File: config.mk
export PLATFORM = asap7
export DESIGN_NAME = crop_sequencer
export DESIGN_NICKNAME = d
export VERILOG_FILES = /design/src/rtl/crop_sequencer_pkg.sv /design/src/rtl/crop_sequencer_frame_measure.sv /design/src/rtl/crop_sequencer.sv
export SDC_FILE = /design/constraint.sdc
export NUM_CORES = 1
export LEC_CHECK = 0
export CORE_ASPECT_RATIO = 0.6
export CORE_MARGIN = 1
export CORE_UTILIZATION = 45
export CORNER = TC
export CTS_BUF_LIST = BUFx8_ASAP7_75t_R
export DETAILED_ROUTE_END_ITERATION = 8
export DONT_BUFFER_PORTS = 1
export PLACE_DENSITY_LB_ADDON = 0.05
export REMOVE_ABC_BUFFERS = 1
export SLEW_MARGIN = 15
export SYNTH_ARGS = -nofsm -noshare
export SYNTH_HDL_FRONTEND = slang
export SYNTH_SLANG_ARGS = --single-unit
File: constraint.sdc
# times in ps, capacitances in fF
create_clock -name clk -period 603 [get_ports clk]
set_input_delay 0 -clock clk [delete_from_list [all_inputs] [get_ports clk]]
set_output_delay 0 -clock clk [all_outputs]
set_load 1 [all_outputs]
File: src/rtl/crop_sequencer_pkg.sv
// Shared stream dtype codes and the crop sequencer FSM encoding.
// The dtype macros are the common definitions used by every stream block.
`ifndef CROP_DTYPES_SVH
`define CROP_DTYPES_SVH
`define DTYPE_WIDTH       4
`define DTYPE_NONE        4'h0
`define DTYPE_FRAME_START 4'h1
`define DTYPE_FRAME_END   4'h2
`define DTYPE_ROW_END     4'h4
`define DTYPE_PIXEL       4'h8
`define DTYPE_PIXEL_MASK  4'h8
`endif

package crop_sequencer_pkg;

   typedef enum logic {
      ST_IDLE  = 1'b0,
      ST_FRAME = 1'b1
   } state_e;

   localparam int FRAME_CNT_W = 16;

   function automatic logic is_pixel(input logic [`DTYPE_WIDTH-1:0] dt);
      return (dt & `DTYPE_PIXEL_MASK) != '0;
   endfunction

endpackage

File: src/rtl/crop_sequencer_frame_measure.sv
// Measures rows/cols of each complete input frame and counts finished frames.
// Strobes arrive pre-qualified by the sequencer FSM, so stray markers never reach here.
module frame_measure
   import crop_sequencer_pkg::*;
#(
   parameter int DIM_WIDTH = 12
) (
   input  logic                    clk,
   input  logic                    resetb,
   input  logic                    frame_start_i,
   input  logic                    frame_end_i,
   input  logic                    in_frame_i,
   input  logic                    dvi_i,
   input  logic [`DTYPE_WIDTH-1:0] dtype_i,
   output logic [DIM_WIDTH-1:0]    meas_rows_o,
   output logic [DIM_WIDTH-1:0]    meas_cols_o,
   output logic [FRAME_CNT_W-1:0]  frame_count_o
);

   logic [DIM_WIDTH-1:0]   row_cnt_q, row_cnt_d;
   logic [DIM_WIDTH-1:0]   pix_cnt_q, pix_cnt_d;
   logic [DIM_WIDTH-1:0]   meas_rows_q, meas_rows_d;
   logic [DIM_WIDTH-1:0]   meas_cols_q, meas_cols_d;
   logic [FRAME_CNT_W-1:0] frame_cnt_q, frame_cnt_d;

   always_comb begin
      row_cnt_d   = row_cnt_q;
      pix_cnt_d   = pix_cnt_q;
      meas_rows_d = meas_rows_q;
      meas_cols_d = meas_cols_q;
      frame_cnt_d = frame_cnt_q;
      if (frame_start_i) begin
         row_cnt_d = '0;
         pix_cnt_d = '0;
      end else if (in_frame_i && dvi_i) begin
         if (is_pixel(dtype_i))
            pix_cnt_d = pix_cnt_q + 1'b1;
         if (dtype_i == `DTYPE_ROW_END) begin
            meas_cols_d = pix_cnt_q;
            pix_cnt_d   = '0;
            row_cnt_d   = row_cnt_q + 1'b1;
         end
         if (frame_end_i) begin
            meas_rows_d = row_cnt_q;
            frame_cnt_d = frame_cnt_q + 1'b1;
         end
      end
   end

   always_ff @(posedge clk or negedge resetb) begin
      if (!resetb) begin
         row_cnt_q   <= '0;
         pix_cnt_q   <= '0;
         meas_rows_q <= '0;
         meas_cols_q <= '0;
         frame_cnt_q <= '0;
      end else begin
         row_cnt_q   <= row_cnt_d;
         pix_cnt_q   <= pix_cnt_d;
         meas_rows_q <= meas_rows_d;
         meas_cols_q <= meas_cols_d;
         frame_cnt_q <= frame_cnt_d;
      end
   end

   assign meas_rows_o   = meas_rows_q;
   assign meas_cols_o   = meas_cols_q;
   assign frame_count_o = frame_cnt_q;

endmodule

File: src/rtl/crop_sequencer.sv
// Crop config sequencer: takes host crop requests, holds them in a shadow
// and applies them only between frames after checking against measured size.
module crop_sequencer
   import crop_sequencer_pkg::*;
#(
   parameter int DIM_WIDTH = 12
) (
   input  logic                    clk,
   input  logic                    resetb,
   input  logic                    cfg_req,
   output logic                    cfg_ack,
   input  logic                    cfg_enable,
   input  logic [DIM_WIDTH-1:0]    cfg_rows,
   input  logic [DIM_WIDTH-1:0]    cfg_cols,
   input  logic                    dvi,
   input  logic [`DTYPE_WIDTH-1:0] dtypei,
   output logic                    crop_enable,
   output logic [DIM_WIDTH-1:0]    num_output_rows,
   output logic [DIM_WIDTH-1:0]    num_output_cols,
   output logic                    cfg_err,
   output logic [DIM_WIDTH-1:0]    meas_rows,
   output logic [DIM_WIDTH-1:0]    meas_cols,
   output logic [15:0]             frame_count,
   output logic                    in_frame
);

   typedef struct packed {
      logic                 en;
      logic [DIM_WIDTH-1:0] rows;
      logic [DIM_WIDTH-1:0] cols;
   } cfg_t;

   state_e state_q, state_d;
   cfg_t   shadow_q, shadow_d;
   cfg_t   applied_q, applied_d;
   logic   pending_q, pending_d;
   logic   ack_q, ack_d;
   logic   err_q, err_d;

   logic fs, fe, frame_start, frame_end, apply, rows_bad, cols_bad, cfg_bad;

   assign fs          = dvi && (dtypei == `DTYPE_FRAME_START);
   assign fe          = dvi && (dtypei == `DTYPE_FRAME_END);
   assign frame_start = fs && (state_q == ST_IDLE);
   assign frame_end   = fe && (state_q == ST_FRAME);

   // A start marker on the apply cycle wins: the config waits out the whole frame.
   assign apply = pending_q && (state_q == ST_IDLE) && !fs;

   // Crop must be symmetric, so the trimmed amount has to be even on each axis.
   assign rows_bad = (shadow_q.rows == '0)
                  || ((meas_rows != '0) && (shadow_q.rows > meas_rows))
                  || (meas_rows[0] ^ shadow_q.rows[0]);
   assign cols_bad = (shadow_q.cols == '0)
                  || ((meas_cols != '0) && (shadow_q.cols > meas_cols))
                  || (meas_cols[0] ^ shadow_q.cols[0]);
   assign cfg_bad  = shadow_q.en && (rows_bad || cols_bad);

   always_comb begin
      state_d   = state_q;
      shadow_d  = shadow_q;
      applied_d = applied_q;
      pending_d = pending_q;
      ack_d     = 1'b0;
      err_d     = 1'b0;

      case (state_q)
         ST_IDLE:  if (fs) state_d = ST_FRAME;
         ST_FRAME: if (fe) state_d = ST_IDLE;
         default:  state_d = ST_IDLE;
      endcase

      if (cfg_req && !pending_q) begin
         shadow_d  = '{en: cfg_enable, rows: cfg_rows, cols: cfg_cols};
         pending_d = 1'b1;
         ack_d     = 1'b1;
      end else if (apply) begin
         pending_d = 1'b0;
         if (cfg_bad)
            err_d = 1'b1;
         else
            applied_d = shadow_q;
      end
   end

   always_ff @(posedge clk or negedge resetb) begin
      if (!resetb) begin
         state_q   <= ST_IDLE;
         shadow_q  <= '0;
         applied_q <= '0;
         pending_q <= 1'b0;
         ack_q     <= 1'b0;
         err_q     <= 1'b0;
      end else begin
         state_q   <= state_d;
         shadow_q  <= shadow_d;
         applied_q <= applied_d;
         pending_q <= pending_d;
         ack_q     <= ack_d;
         err_q     <= err_d;
      end
   end

   frame_measure #(
      .DIM_WIDTH (DIM_WIDTH)
   ) u_measure (
      .clk           (clk),
      .resetb        (resetb),
      .frame_start_i (frame_start),
      .frame_end_i   (frame_end),
      .in_frame_i    (state_q == ST_FRAME),
      .dvi_i         (dvi),
      .dtype_i       (dtypei),
      .meas_rows_o   (meas_rows),
      .meas_cols_o   (meas_cols),
      .frame_count_o (frame_count)
   );

   assign cfg_ack         = ack_q;
   assign cfg_err         = err_q;
   assign crop_enable     = applied_q.en;
   assign num_output_rows = applied_q.rows;
   assign num_output_cols = applied_q.cols;
   assign in_frame        = (state_q == ST_FRAME);

endmodule

Word level (Yosys, flattened, before mapping)
Index checks and enable logic that the tools add are counted.
W data, S select, Z words.
- add/subtract/negate cells: 3
- multiply operators: 0
- div/mod/pow operators: 0
- $lt $le $gt $ge: 2
- equality and inequality tests: 3
- shift-type cells: 0
- multiplexer cells: 16
- bitwise operators: 6
- reductions and logical operators: 31
- operators with widths (cell ; count):
    $mux W12 ; 7
    $add A12 B1 Y12 const B ; 2
    $gt A12 B12 Y1 ; 2
    $logic_not A12 Y1 ; 2
    $reduce_bool A12 Y1 ; 2
    $add A16 B1 Y16 const B ; 1
    $logic_and A1 B1 Y1 ; 11
    $reduce_and A3 Y1 ; 3
    $mux W1 ; 8
    $reduce_bool A2 Y1 ; 3
    $logic_or A1 B1 Y1 ; 5
    $eq A4 B1 Y1 const B ; 1
    $eq A4 B2 Y1 const B ; 1
    $eq A4 B3 Y1 const B ; 1
    $not A1 Y1 ; 4
    $reduce_and A2 Y1 ; 2
    $reduce_bool A3 Y1 ; 1
    $logic_not A1 Y1 ; 2
    $pmux W1 S2 ; 1
    $xor A1 B1 Y1 ; 2
- register bits after elaboration: 118
- bits in latches: 0
- bits in writable memories: 0
- ROM bits: 0
- output and inout bits: 68
- word-level logic and storage cells: 76
- memories kept: 0

Logic depth before layout (Yosys ltp)
Gate-level depths: netlist of run 1.
- word-level depth: 9
- mapped depth: 10

Modules after synthesis
A second synthesis of run 1 with hierarchy kept.
- cell total of the unflattened synthesis: 648
- area total of the unflattened synthesis: 96.199 sq um
- by module, submodules not included (module ; times used ; cells each ; area an instance (sq um) ; seq. area each (sq um)):
    frame_measure ; 1 ; 349 ; 51.161 ; 24.261
    crop_sequencer ; 1 ; 299 ; 45.038 ; 20.470

Least setup slack after synthesis of run 1
No wires, ideal clock.
- path kind: flip-flop to flip-flop
- from: register state_q, in the netlist in_frame
- to: register u_measure.frame_cnt_q[15], in the netlist u_measure.frame_count_o[15]
- arrival time: 420.9 ps
- required time: 578.4 ps
- setup slack: 157.5 ps
- cell stages (with the launch flop): 10
- path buffers: 1
- cells stage by stage: DFFASRHQNx1 > OR2x2 > OR5x1 > BUFx3 > OR4x1 > OR4x1 > OR5x1 > OR4x1 > OR3x1 > XNOR2x1
- cells in the longest elaborated chain, start to end: 4
- ends and longest elaborated chain (item ; RTL line ; source):
    from (decl) ; crop_sequencer.sv:33 ; state_e state_q, state_d;
    from (signal assigned) ; crop_sequencer.sv:95 ; state_q <= state_d;
    $not A1 Y1 ; crop_sequencer.sv:44 ; assign frame_start = fs && (state_q == ST_IDLE);
    $logic_and A1 B1 Y1 ; crop_sequencer.sv:44 ;
    $not A1 Y1 (no source line) ; n/a ;
    $reduce_and A3 Y1 (no source line) * ; n/a ;
    to (signal assigned) ; crop_sequencer_frame_measure.sv:62 ; frame_cnt_q <= frame_cnt_d;
    to (decl) ; crop_sequencer_frame_measure.sv:24 ; logic [FRAME_CNT_W-1:0] frame_cnt_q, frame_cnt_d;
Every way passes the cells marked *; elsewhere a longest branch is shown, timed or not.
A chain may end at the register's enable or synchronous reset.

Worst setup path after layout of run 1
Ends and elaborated chain as after synthesis.

==> results.toml, run 1 <==
[drt]
post_drt_via_cell_ratio = 6.978
vias = 6413
drc_errors = 0
wl_um = 1897
m4WireLength_um = 190
wire_per_inst_um = 2.064
wl_m2_um = 852
drtIter0Drc = 193
m3_length_um = 781
drt-pass1-iter-count = 4
detail-route-antenna-nets = 0

[floorplanning]
rows = 39
fp.coreArea_um2 = 189.9
die_area_um2 = 258.5
die_y_um = 12.86
start_util = 0.4658
die_w_um = 20.10
io_pins = 101

[sta]
fin_tns_setup_ps = 0
max_freq_ghz = 2.105
tightest_slew_ps = 336.6
post-route-period-util = 0.7879
setup_viol = 0
worst_slack_ps = 127.9
slew_headroom = -0.05184
skew_ps = 4.577
whs_ps = 2.794
slew_violations = 24
hold_viol = 0
period_needed_ps = 475.1
rsz0062_at_grt = "no"

[power]
p_per_area_mw_per_mm2 = 10410
switchingPower_w = 0.0003975
ir_worst_vdd_mv = 2.823
combPwrFrac = 0.398
p_int_w = 0.0007212
p_sw_frac = 0.3553
leakage_nw = 69.97
p_clk_frac = 0.192
seqPwrFrac = 0.410

[setup_path]
critPathKind = "reg -> reg"
cp_data_arrival_time_ps = 516
cp-start-kind = "register"
end_kind = "register"
crit_fanout = 8
cp.required_ps = 644

[layout]
fin_nets = 862
multi_input_area_um2 = 37.62
area_growth_pct = 21.48
final_core_util = 0.5658
drive_above_1_share = 0.3401
final_area_um2 = 107.5
regArea_um2 = 44.73
n_fill_cell = 1026
final_cell_mix = "DFFASRHQNx1, TIEHIx1, BUFx2"
antenna_cells = 0

[global_routing]
grt_pass1_wl_um = 2981
first_global_vias = 5767
grt_usage = 0.09163
grt-ovfl-total = 0
grt_max_degree = 119

[flow_run]
drv_cap = 0

[logic_synthesis]
synth_warnings = 1
synthTopCellsByArea = "DFFASRHQNx1, XNOR2x2, OA21x2, INVx1, OR3x1"
synth_area_um2 = 88.46
synth_area_leader_cell = "DFFASRHQNx1"
synth_cell_types = 36
syn_inst = 596
synth.ff_latch_count = 118
synth_top_cell_area_share = 0.5057
synth-main-ff-cell = "DFFASRHQNx1"
async_reset_ff_frac = 1.000
ys_seq_area_frac = 0.5057
avgSynthCellArea_um2 = 0.1484

[cts]
cts-root-buf = "BUFx8"
clk_pin_slew_worst_paths_ps = 15
ctsHtreeMaxLevel = 4
clk_latency_ps = 63
cts.path.max_buffers = 2
cts_made_buffers = 17
cts_hold_buf = 116
cts.sinks = 118
cts_tree = "built"
post-cts-setup-buffer-count = 0

[run_status]
violations = "slew limit"
outcome = "complete, but fails checks"

[placement]
dp_slack_ps = 130.3
dpl.hpwl_um = 1336
globalplace.congestion = 0.5620
numPortBuffers = 0
post_dp_cell_area_um2 = 94.38

[worst_hold_path]
hp-class = "in -> reg"
==> worst max-delay path: stages, from the launching register on <==
cell	delay, ps
DFFASRHQNx1	75
OR2x2	33
OR5x1	73
OR4x1	51
OR4x1	52
OR5x1	58
OR4x1	54
OR3x1	40
XNOR2x1	14
==> synthesized netlist by cell type, types with 5 or more instances <==
cell type and count:
AOI22x1 7, OAI21x1 6, XOR2x2 7, AND5x1 8, OR2x2 11, XNOR2x2 35, INVx1 105, AND4x1 10
AO21x1 33, OR3x1 42, OR5x1 6, AOI21x1 7, AND2x2 21, DFFASRHQNx1 118, OA211x2 5, AND3x1 12
OA21x2 53, OR4x1 7, BUFx2 19, NOR2x1 35, NAND2x1 29
==> final cells by class <==
class | count | area share
Sequential cell | 118 | 0.4163
Clock buffer | 21 | 0.03419
Tap cell | 78 | 0.02117
Multi-Input combinational cell | 352 | 0.3501
Inverter | 105 | 0.04274
Clock inverter | 10 | 0.006241
Tie cell | 118 | 0.04803
Timing Repair Buffer | 117 | 0.08128
==> power by group through the flow <==
stage                     clock [W]  combinational, W  sequential (W)
after detailed placement          0          0.000401        0.000463
after global placement            0          0.000397        0.000461
final                      0.000215          0.000445        0.000459
after floorplan                   0          0.000360        0.000443
after global routing       0.000225          0.000469        0.000466
after CTS                  0.000218          0.000445        0.000458
==> sequential cells by signal, indices dropped and copies added, names as in the netlist <==
register,cells
shadow_q,25
u_measure.frame_count_o,16
num_output_cols,12
num_output_rows,12
u_measure.meas_cols_o,12
u_measure.meas_rows_o,12
u_measure.pix_cnt_q,12
u_measure.row_cnt_q,12
cfg_ack,1
cfg_err,1
crop_enable,1
in_frame,1
pending_q,1
==> worst paths after layout <==
kind / endpoint / cells after the start / start / slack [ps]
worst max-delay path: u_measure.frame_count_o[15]$_DFFE_PN0P_ / 8 / in_frame$_DFF_PN0_ / 128
max in group asynchronous: num_output_cols[8]$_DFFE_PN0P_ / 5 / resetb / 477
min in group asynchronous: u_measure.frame_count_o[2]$_DFFE_PN0P_ / 5 / resetb / 4
worst min register to register: u_measure.frame_count_o[12]$_DFFE_PN0P_ / 1 / u_measure.frame_count_o[12]$_DFFE_PN0P_ / 65
worst max register to register: u_measure.frame_count_o[15]$_DFFE_PN0P_ / 8 / in_frame$_DFF_PN0_ / 128
worst min-delay path: cfg_ack$_DFF_PN0_ / 1 / cfg_req / 3
==> per-stage QoR <==
| stage | std cells | total power [W] |
|---|---|---|
| 5_1_grt | 919 | 0.001160 |
| 2_1_floorplan | 693 | 0.0008032 |
| 3_3_place_gp | 771 | 0.0008580 |
| 4_1_cts | 918 | 0.001120 |
| 3_5_place_dp | 771 | 0.0008640 |
| 6_report | 919 | 0.001119 |
==> cell families after synthesis <==
kind of cell | synth area share
flops | 0.5057
xor+xnor | 0.07813
fa+ha+maj | 0.001483
other cells | 0.0004945
compound gates | 0.1574
simple gates | 0.1882
buf+inv | 0.06857
==> per-layer routing <==
layer / vias to the layer above / track usage / part of all wire
M7: - / 0 / 0
M6: 0 / 0 / 0
M5: 0 / 0.02859 / 0.038
M4: 83 / 0.02938 / 0.10
M3: 408 / 0.1560 / 0.41
M2: 3610 / 0.2413 / 0.45
M1: 2312 / - / -
(Power assumes the default switching activity.)
==> run 2, diff against run 1 <==
==> constraint.sdc (replaced) <==
# times in ps, capacitances in fF
create_clock -name clk -period 405 [get_ports clk]
set_input_delay 0 -clock clk [delete_from_list [all_inputs] [get_ports clk]]
set_output_delay 0 -clock clk [all_outputs]
set_load 1 [all_outputs]
==> run 2 against run 1 <==
Net effect:
- the run now ends clean
- via count grew 0.11%
- final area grew 1.9%
- maximum frequency grew 21%
- sequential power rose by 45%
- core utilization is 1.1 points higher
- clock power up 45%
- die area stayed put
- clock skew fell by 0.30 ps
- register-to-register slack worse by 120 ps
- cell count increased by 2.8%
- largest cell class unchanged
==> results.toml, run 2 (same netlist as run 1, synthesis figures left out) <==
[run_status]
outcome = "finished clean"

[drt]
wl_um = 1960
detail-route-antenna-nets = 0
post_drt_via_cell_ratio = 6.794
drtIter0Drc = 123
wire_per_inst_um = 2.074
drc_errors = 0
vias = 6420
drt-pass1-iter-count = 4

[power]
switchingPower_w = 0.0005986
p_per_area_mw_per_mm2 = 15410
p_sw_frac = 0.3547
seqPwrFrac = 0.395
combPwrFrac = 0.420
p_clk_frac = 0.185
p_int_w = 0.001089
leakage_nw = 73.30
ir_worst_vdd_mv = 4.724

[layout]
regMostFlops = "shadow_q"
final_area_um2 = 109.5
largest_reg_flops = 25
area_growth_pct = 23.83
drive_above_1_share = 0.3587
final_core_util = 0.5768
antenna_cells = 0
fin_nets = 887
final_cells = 945
final_cell_mix = "DFFASRHQNx1, TIEHIx1, BUFx2"

[floorplanning]
io_pins = 101
die_area_um2 = 258.5
fp.coreArea_um2 = 189.9
die_y_um = 12.86
rows = 39
die_w_um = 20.10
start_util = 0.4658

[sta]
max_freq_ghz = 2.545
period_needed_ps = 393.0
slew_violations = 0
post-route-period-util = 0.9703
hold_viol = 0
tightest_slew_ps = 258.0
fin_tns_setup_ps = 0
rsz0062_at_grt = "yes"
worst_slack_ps = 12.04
slew_headroom = 0.1937
setup_viol = 0
skew_ps = 4.277

[cts]
clk_pin_slew_worst_paths_ps = 14
clk_latency_ps = 63
cts_tree = "built"
ctsHtreeMaxLevel = 4
cts.path.max_buffers = 2
cts.sinks = 118
cts_made_buffers = 17
cts-root-buf = "BUFx8"

[worst_hold_path]
hp-class = "in -> reg"

[setup_path]
critPathKind = "reg -> reg"
cp.required_ps = 448
cp-start-kind = "register"
crit_fanout = 5
end_kind = "register"
cp_data_arrival_time_ps = 436

[global_routing]
grt_pass1_wl_um = 3060
first_global_vias = 5779
grt-ovfl-total = 0
grt_usage = 0.09441
grt_max_degree = 119

[placement]
numPortBuffers = 0
dpl.hpwl_um = 1405
globalplace.congestion = 0.5702
post_dp_cell_area_um2 = 96.48
dp_slack_ps = 1.267
dp.cells = 795

[flow_run]
drv_cap = 0
-- run 2: cell types whose count changed in the layout (fill, tap and decap cells not counted) --
| cell | previous run | this run |
|---|---|---|
| BUFx3 | 0 | 25 |
| BUFx8 | 23 | 22 |
| INVx1 | 107 | 108 |
| INVx2 | 2 | 5 |
| INVx3 | 5 | 2 |
| INVx4 | 0 | 2 |
| INVx5 | 1 | 0 |
-- run 2: power by group through the flow --
stage	registers, W	logic [W]	clock network [W]
2_1_floorplan	0.000659	0.000537	0
3_3_place_gp	0.000671	0.000638	0
3_5_place_dp	0.000673	0.000644	0
4_1_cts	0.000666	0.000709	0.000315
5_1_grt	0.000677	0.000748	0.000328
6_report	0.000666	0.000710	0.000312
-- run 2: area by class of cell --
class / count / area [um^2]
Fill cell: 1075 / 80.38
Sequential cell: 118 / 44.73
Multi-Input combinational cell: 352 / 37.62
Timing Repair Buffer: 142 / 10.92
Tie cell: 118 / 5.161
Inverter: 105 / 4.593
Clock buffer: 20 / 3.499
Tap cell: 78 / 2.274
Clock inverter: 12 / 0.7436
-- run 2: stage by stage --
stage | hold slack (ps) | total power (W)
after global routing | 2.939 | 0.001753
after floorplan | -21.16 | 0.001196
final | 2.491 | 0.001688
after detailed placement | -18.77 | 0.001317
after global placement | -18.99 | 0.001309
after CTS | 1.179 | 0.001690
-- run 2: final timing paths --
| check | start | endpoint | slack (ps) | cells after the start |
|---|---|---|---|---|
| worst max-delay path | in_frame$_DFF_PN0_ | u_measure.pix_cnt_q[11]$_DFFE_PN0P_ | 12 | 10 |
| worst min-delay path | cfg_req | cfg_ack$_DFF_PN0_ | 2 | 1 |
| worst max register to register | in_frame$_DFF_PN0_ | u_measure.pix_cnt_q[11]$_DFFE_PN0P_ | 12 | 10 |
| worst min register to register | u_measure.frame_count_o[12]$_DFFE_PN0P_ | u_measure.frame_count_o[12]$_DFFE_PN0P_ | 67 | 1 |
| max in group asynchronous | resetb | shadow_q[13]$_DFFE_PN0P_ | 299 | 5 |
| min in group asynchronous | resetb | u_measure.frame_count_o[2]$_DFFE_PN0P_ | 12 | 5 |
-- run 2: critical path, stage by stage, from the launching register on --
cell and delay (ps):
DFFASRHQNx1 58, BUFx3 20, BUFx3 19, INVx1 20, OR5x1 42, OA21x2 19, OR3x1 32, OR5x1 62
OR4x1 48, XOR2x2 36, AND2x2 19
-- run 2: what timing repair did --
item / CTS / global route
setup buffers: 0 / 1
hold buffers: 116 / 1
setup endpoints to repair: 0 / 3
hold endpoints to repair: 151 / 6
-- run 2: routing by layer --
layer,track usage,wire [um],up-vias
M7,0,0,-
M6,0,0,0
M5,0.02892,64,0
M4,0.03957,225,81
M3,0.1554,807,413
M2,0.2467,863,3563
M1,-,-,2363
==> run 3, diff against run 2 <==
--- a/config.mk
+++ b/config.mk
@@ -12,6 +12,7 @@
 export CTS_BUF_LIST = BUFx8_ASAP7_75t_R
 export DETAILED_ROUTE_END_ITERATION = 8
 export DONT_BUFFER_PORTS = 1
+export HOLD_SLACK_MARGIN = 8.0
 export PLACE_DENSITY_LB_ADDON = 0.05
 export REMOVE_ABC_BUFFERS = 1
 export SLEW_MARGIN = 15
==> run 3 against run 2 <==
Net effect:
- first-iteration DRC count is 22% higher
- sequential share of layout area is 0.60 points lower
- clock power hardly changed
- via count is 1.5% higher
- wire length is 0.82% higher
- worst setup slack worse by 0.15 ps
- clock skew hardly changed
- critical endpoint is now u_measure.frame_count_o[12]$_DFFE_PN0P_
==> results.toml, run 3 (same netlist as run 1, synthesis figures left out) <==
[cts]
cts.path.max_buffers = 2
cts_made_buffers = 17
cts_tree = "built"
clk_pin_slew_worst_paths_ps = 15
cts-root-buf = "BUFx8"
cts.sinks = 118
ctsHtreeMaxLevel = 4
clk_latency_ps = 63

[layout]
final_common_cell = "BUFx2"
fin_nets = 909
final_cell_mix = "BUFx2, DFFASRHQNx1, TIEHIx1"
largest_reg_flops = 25
area_growth_pct = 25.68
drive_above_1_share = 0.3746
antenna_cells = 0
regMostFlops = "shadow_q"

[placement]
dpl.hpwl_um = 1405
numPortBuffers = 0
globalplace.congestion = 0.5702

[drt]
drtIter0Drc = 150
drc_errors = 0
wl_m2_um = 861
wl_um = 1976
m4WireLength_um = 230
post_drt_via_cell_ratio = 6.739
drt-pass1-iter-count = 4
detail-route-antenna-nets = 0
wire_per_inst_um = 2.043
m3_length_um = 817
vias = 6517

[sta]
slew_violations = 0
rsz0062_at_grt = "no"
max_freq_ghz = 2.544
slew_headroom = 0.2592
skew_ps = 4.305
hold_viol = 0
fin_tns_setup_ps = 0
period_needed_ps = 393.1
setup_viol = 0
tightest_slew_ps = 237.0
post-route-period-util = 0.9707

[run_status]
outcome = "finished clean"

[global_routing]
grt-ovfl-total = 0
grt_pass1_wl_um = 3084
first_global_vias = 5885
grt_max_degree = 119
grt_usage = 0.09482

[worst_hold_path]
hp-class = "in -> reg"
hold_start = "cfg_rows[3]"

[setup_path]
cp.required_ps = 447
worst-path-buf-inv = 2
slowest_delay_ps = 60
crit_path_cell_trace = "OR2x2, OR5x1, BUFx2, BUFx3, OR3x1, OR3x1, OR3x1, OR2x2, OR3x1, AOI21x1"
end_kind = "register"
crit_family = "simple AND/OR/NAND/NOR gates"
path_common_cell = "OR3x1"
critPathKind = "reg -> reg"
crit_fanout = 7
critPathLaunch = "in_frame$_DFF_PN0_"
r2r-start = "in_frame$_DFF_PN0_"
crit_slowest_cell = "DFFASRHQNx1"
cp_data_arrival_time_ps = 435
cp-start-kind = "register"

[floorplanning]
die_y_um = 12.86
rows = 39
die_w_um = 20.10
die_area_um2 = 258.5
start_util = 0.4658
io_pins = 101
fp.coreArea_um2 = 189.9

[power]
leakage_nw = 75.22
total_power_w = 0.001715
p_per_area_mw_per_mm2 = 15430
ir_worst_vdd_mv = 4.410

[flow_run]
drv_cap = 0
-- run 3: cell types whose count changed in the layout (fill, tap and decap cells not counted) --
cell   change
BUFx2     +20
BUFx3      +2
-- run 3: final cells by class --
class | count | area, um^2
clock buffer | 20 | 3.499
clock inverter | 12 | 0.7436
fill | 1065 | 78.75
inverter | 105 | 4.593
multi-input combinational | 352 | 37.62
sequential | 118 | 44.73
tap | 78 | 2.274
tie | 118 | 5.161
timing repair buffer | 164 | 12.55
-- run 3: per-layer routing --
layer | share of wire | vias up | global-route usage
M4 | 0.12 | 75 | 0.03748
M3 | 0.41 | 418 | 0.1566
M7 | 0 | - | 0
M6 | 0 | 0 | 0
M1 | - | 2407 | -
M2 | 0.44 | 3617 | 0.2497
M5 | 0.033 | 0 | 0.02859
-- run 3: per-stage QoR --
| stage | hold slack [ps] | instances | setup WS (ps) | util | instance area, um^2 |
|---|---|---|---|---|---|
| after floorplan | -21.16 | 693 | -43.17 | - | 92.10 |
| after global placement | -18.99 | 795 | 5.204 | 0.5080 | 96.48 |
| after detailed placement | -18.77 | 795 | 1.267 | 0.5080 | 96.48 |
| after CTS | 8.059 | 962 | 3.272 | 0.5832 | 110.8 |
| after global routing | 8.040 | 967 | 3.304 | 0.5854 | 111.2 |
| final | 10.94 | 967 | 11.89 | 0.5854 | 111.2 |
-- run 3: repair_timing --
action | in CTS | in global routing
endpoints found under the hold margin | 158 | 10
setup buffers | 0 | 3
hold buffers | 135 | 2
endpoints found under the setup margin | 0 | 3
-- run 3: power breakdown --
part	leakage [nW]	switching [W]	total [W]	internal, W
sequential	20.7	0.000140	0.000667	0.000527
combinational	49.0	0.000328	0.000737	0.000408
clock	5.47	0.000137	0.000312	0.000174
-- run 3: worst register-to-register path, stage by stage (launching register included) --
cell and delay, ps:
DFFASRHQNx1 60, OR2x2 28, OR5x1 51, BUFx2 23, BUFx3 23, OR3x1 36, OR3x1 42, OR3x1 39
OR2x2 29, OR3x1 32, AOI21x1 12
-- run 3: worst paths after layout --
| kind | cells after the start | slack, ps | endpoint |
|---|---|---|---|
| max | 10 | 12 | u_measure.frame_count_o[12]$_DFFE_PN0P_ |
| min | 5 | 11 | shadow_q[15]$_DFFE_PN0P_ |
| max reg2reg | 10 | 12 | u_measure.frame_count_o[12]$_DFFE_PN0P_ |
| min reg2reg | 1 | 68 | u_measure.frame_count_o[12]$_DFFE_PN0P_ |
| max in group asynchronous | 5 | 310 | shadow_q[22]$_DFFE_PN0P_ |
| min in group asynchronous | 5 | 13 | u_measure.frame_count_o[2]$_DFFE_PN0P_ |
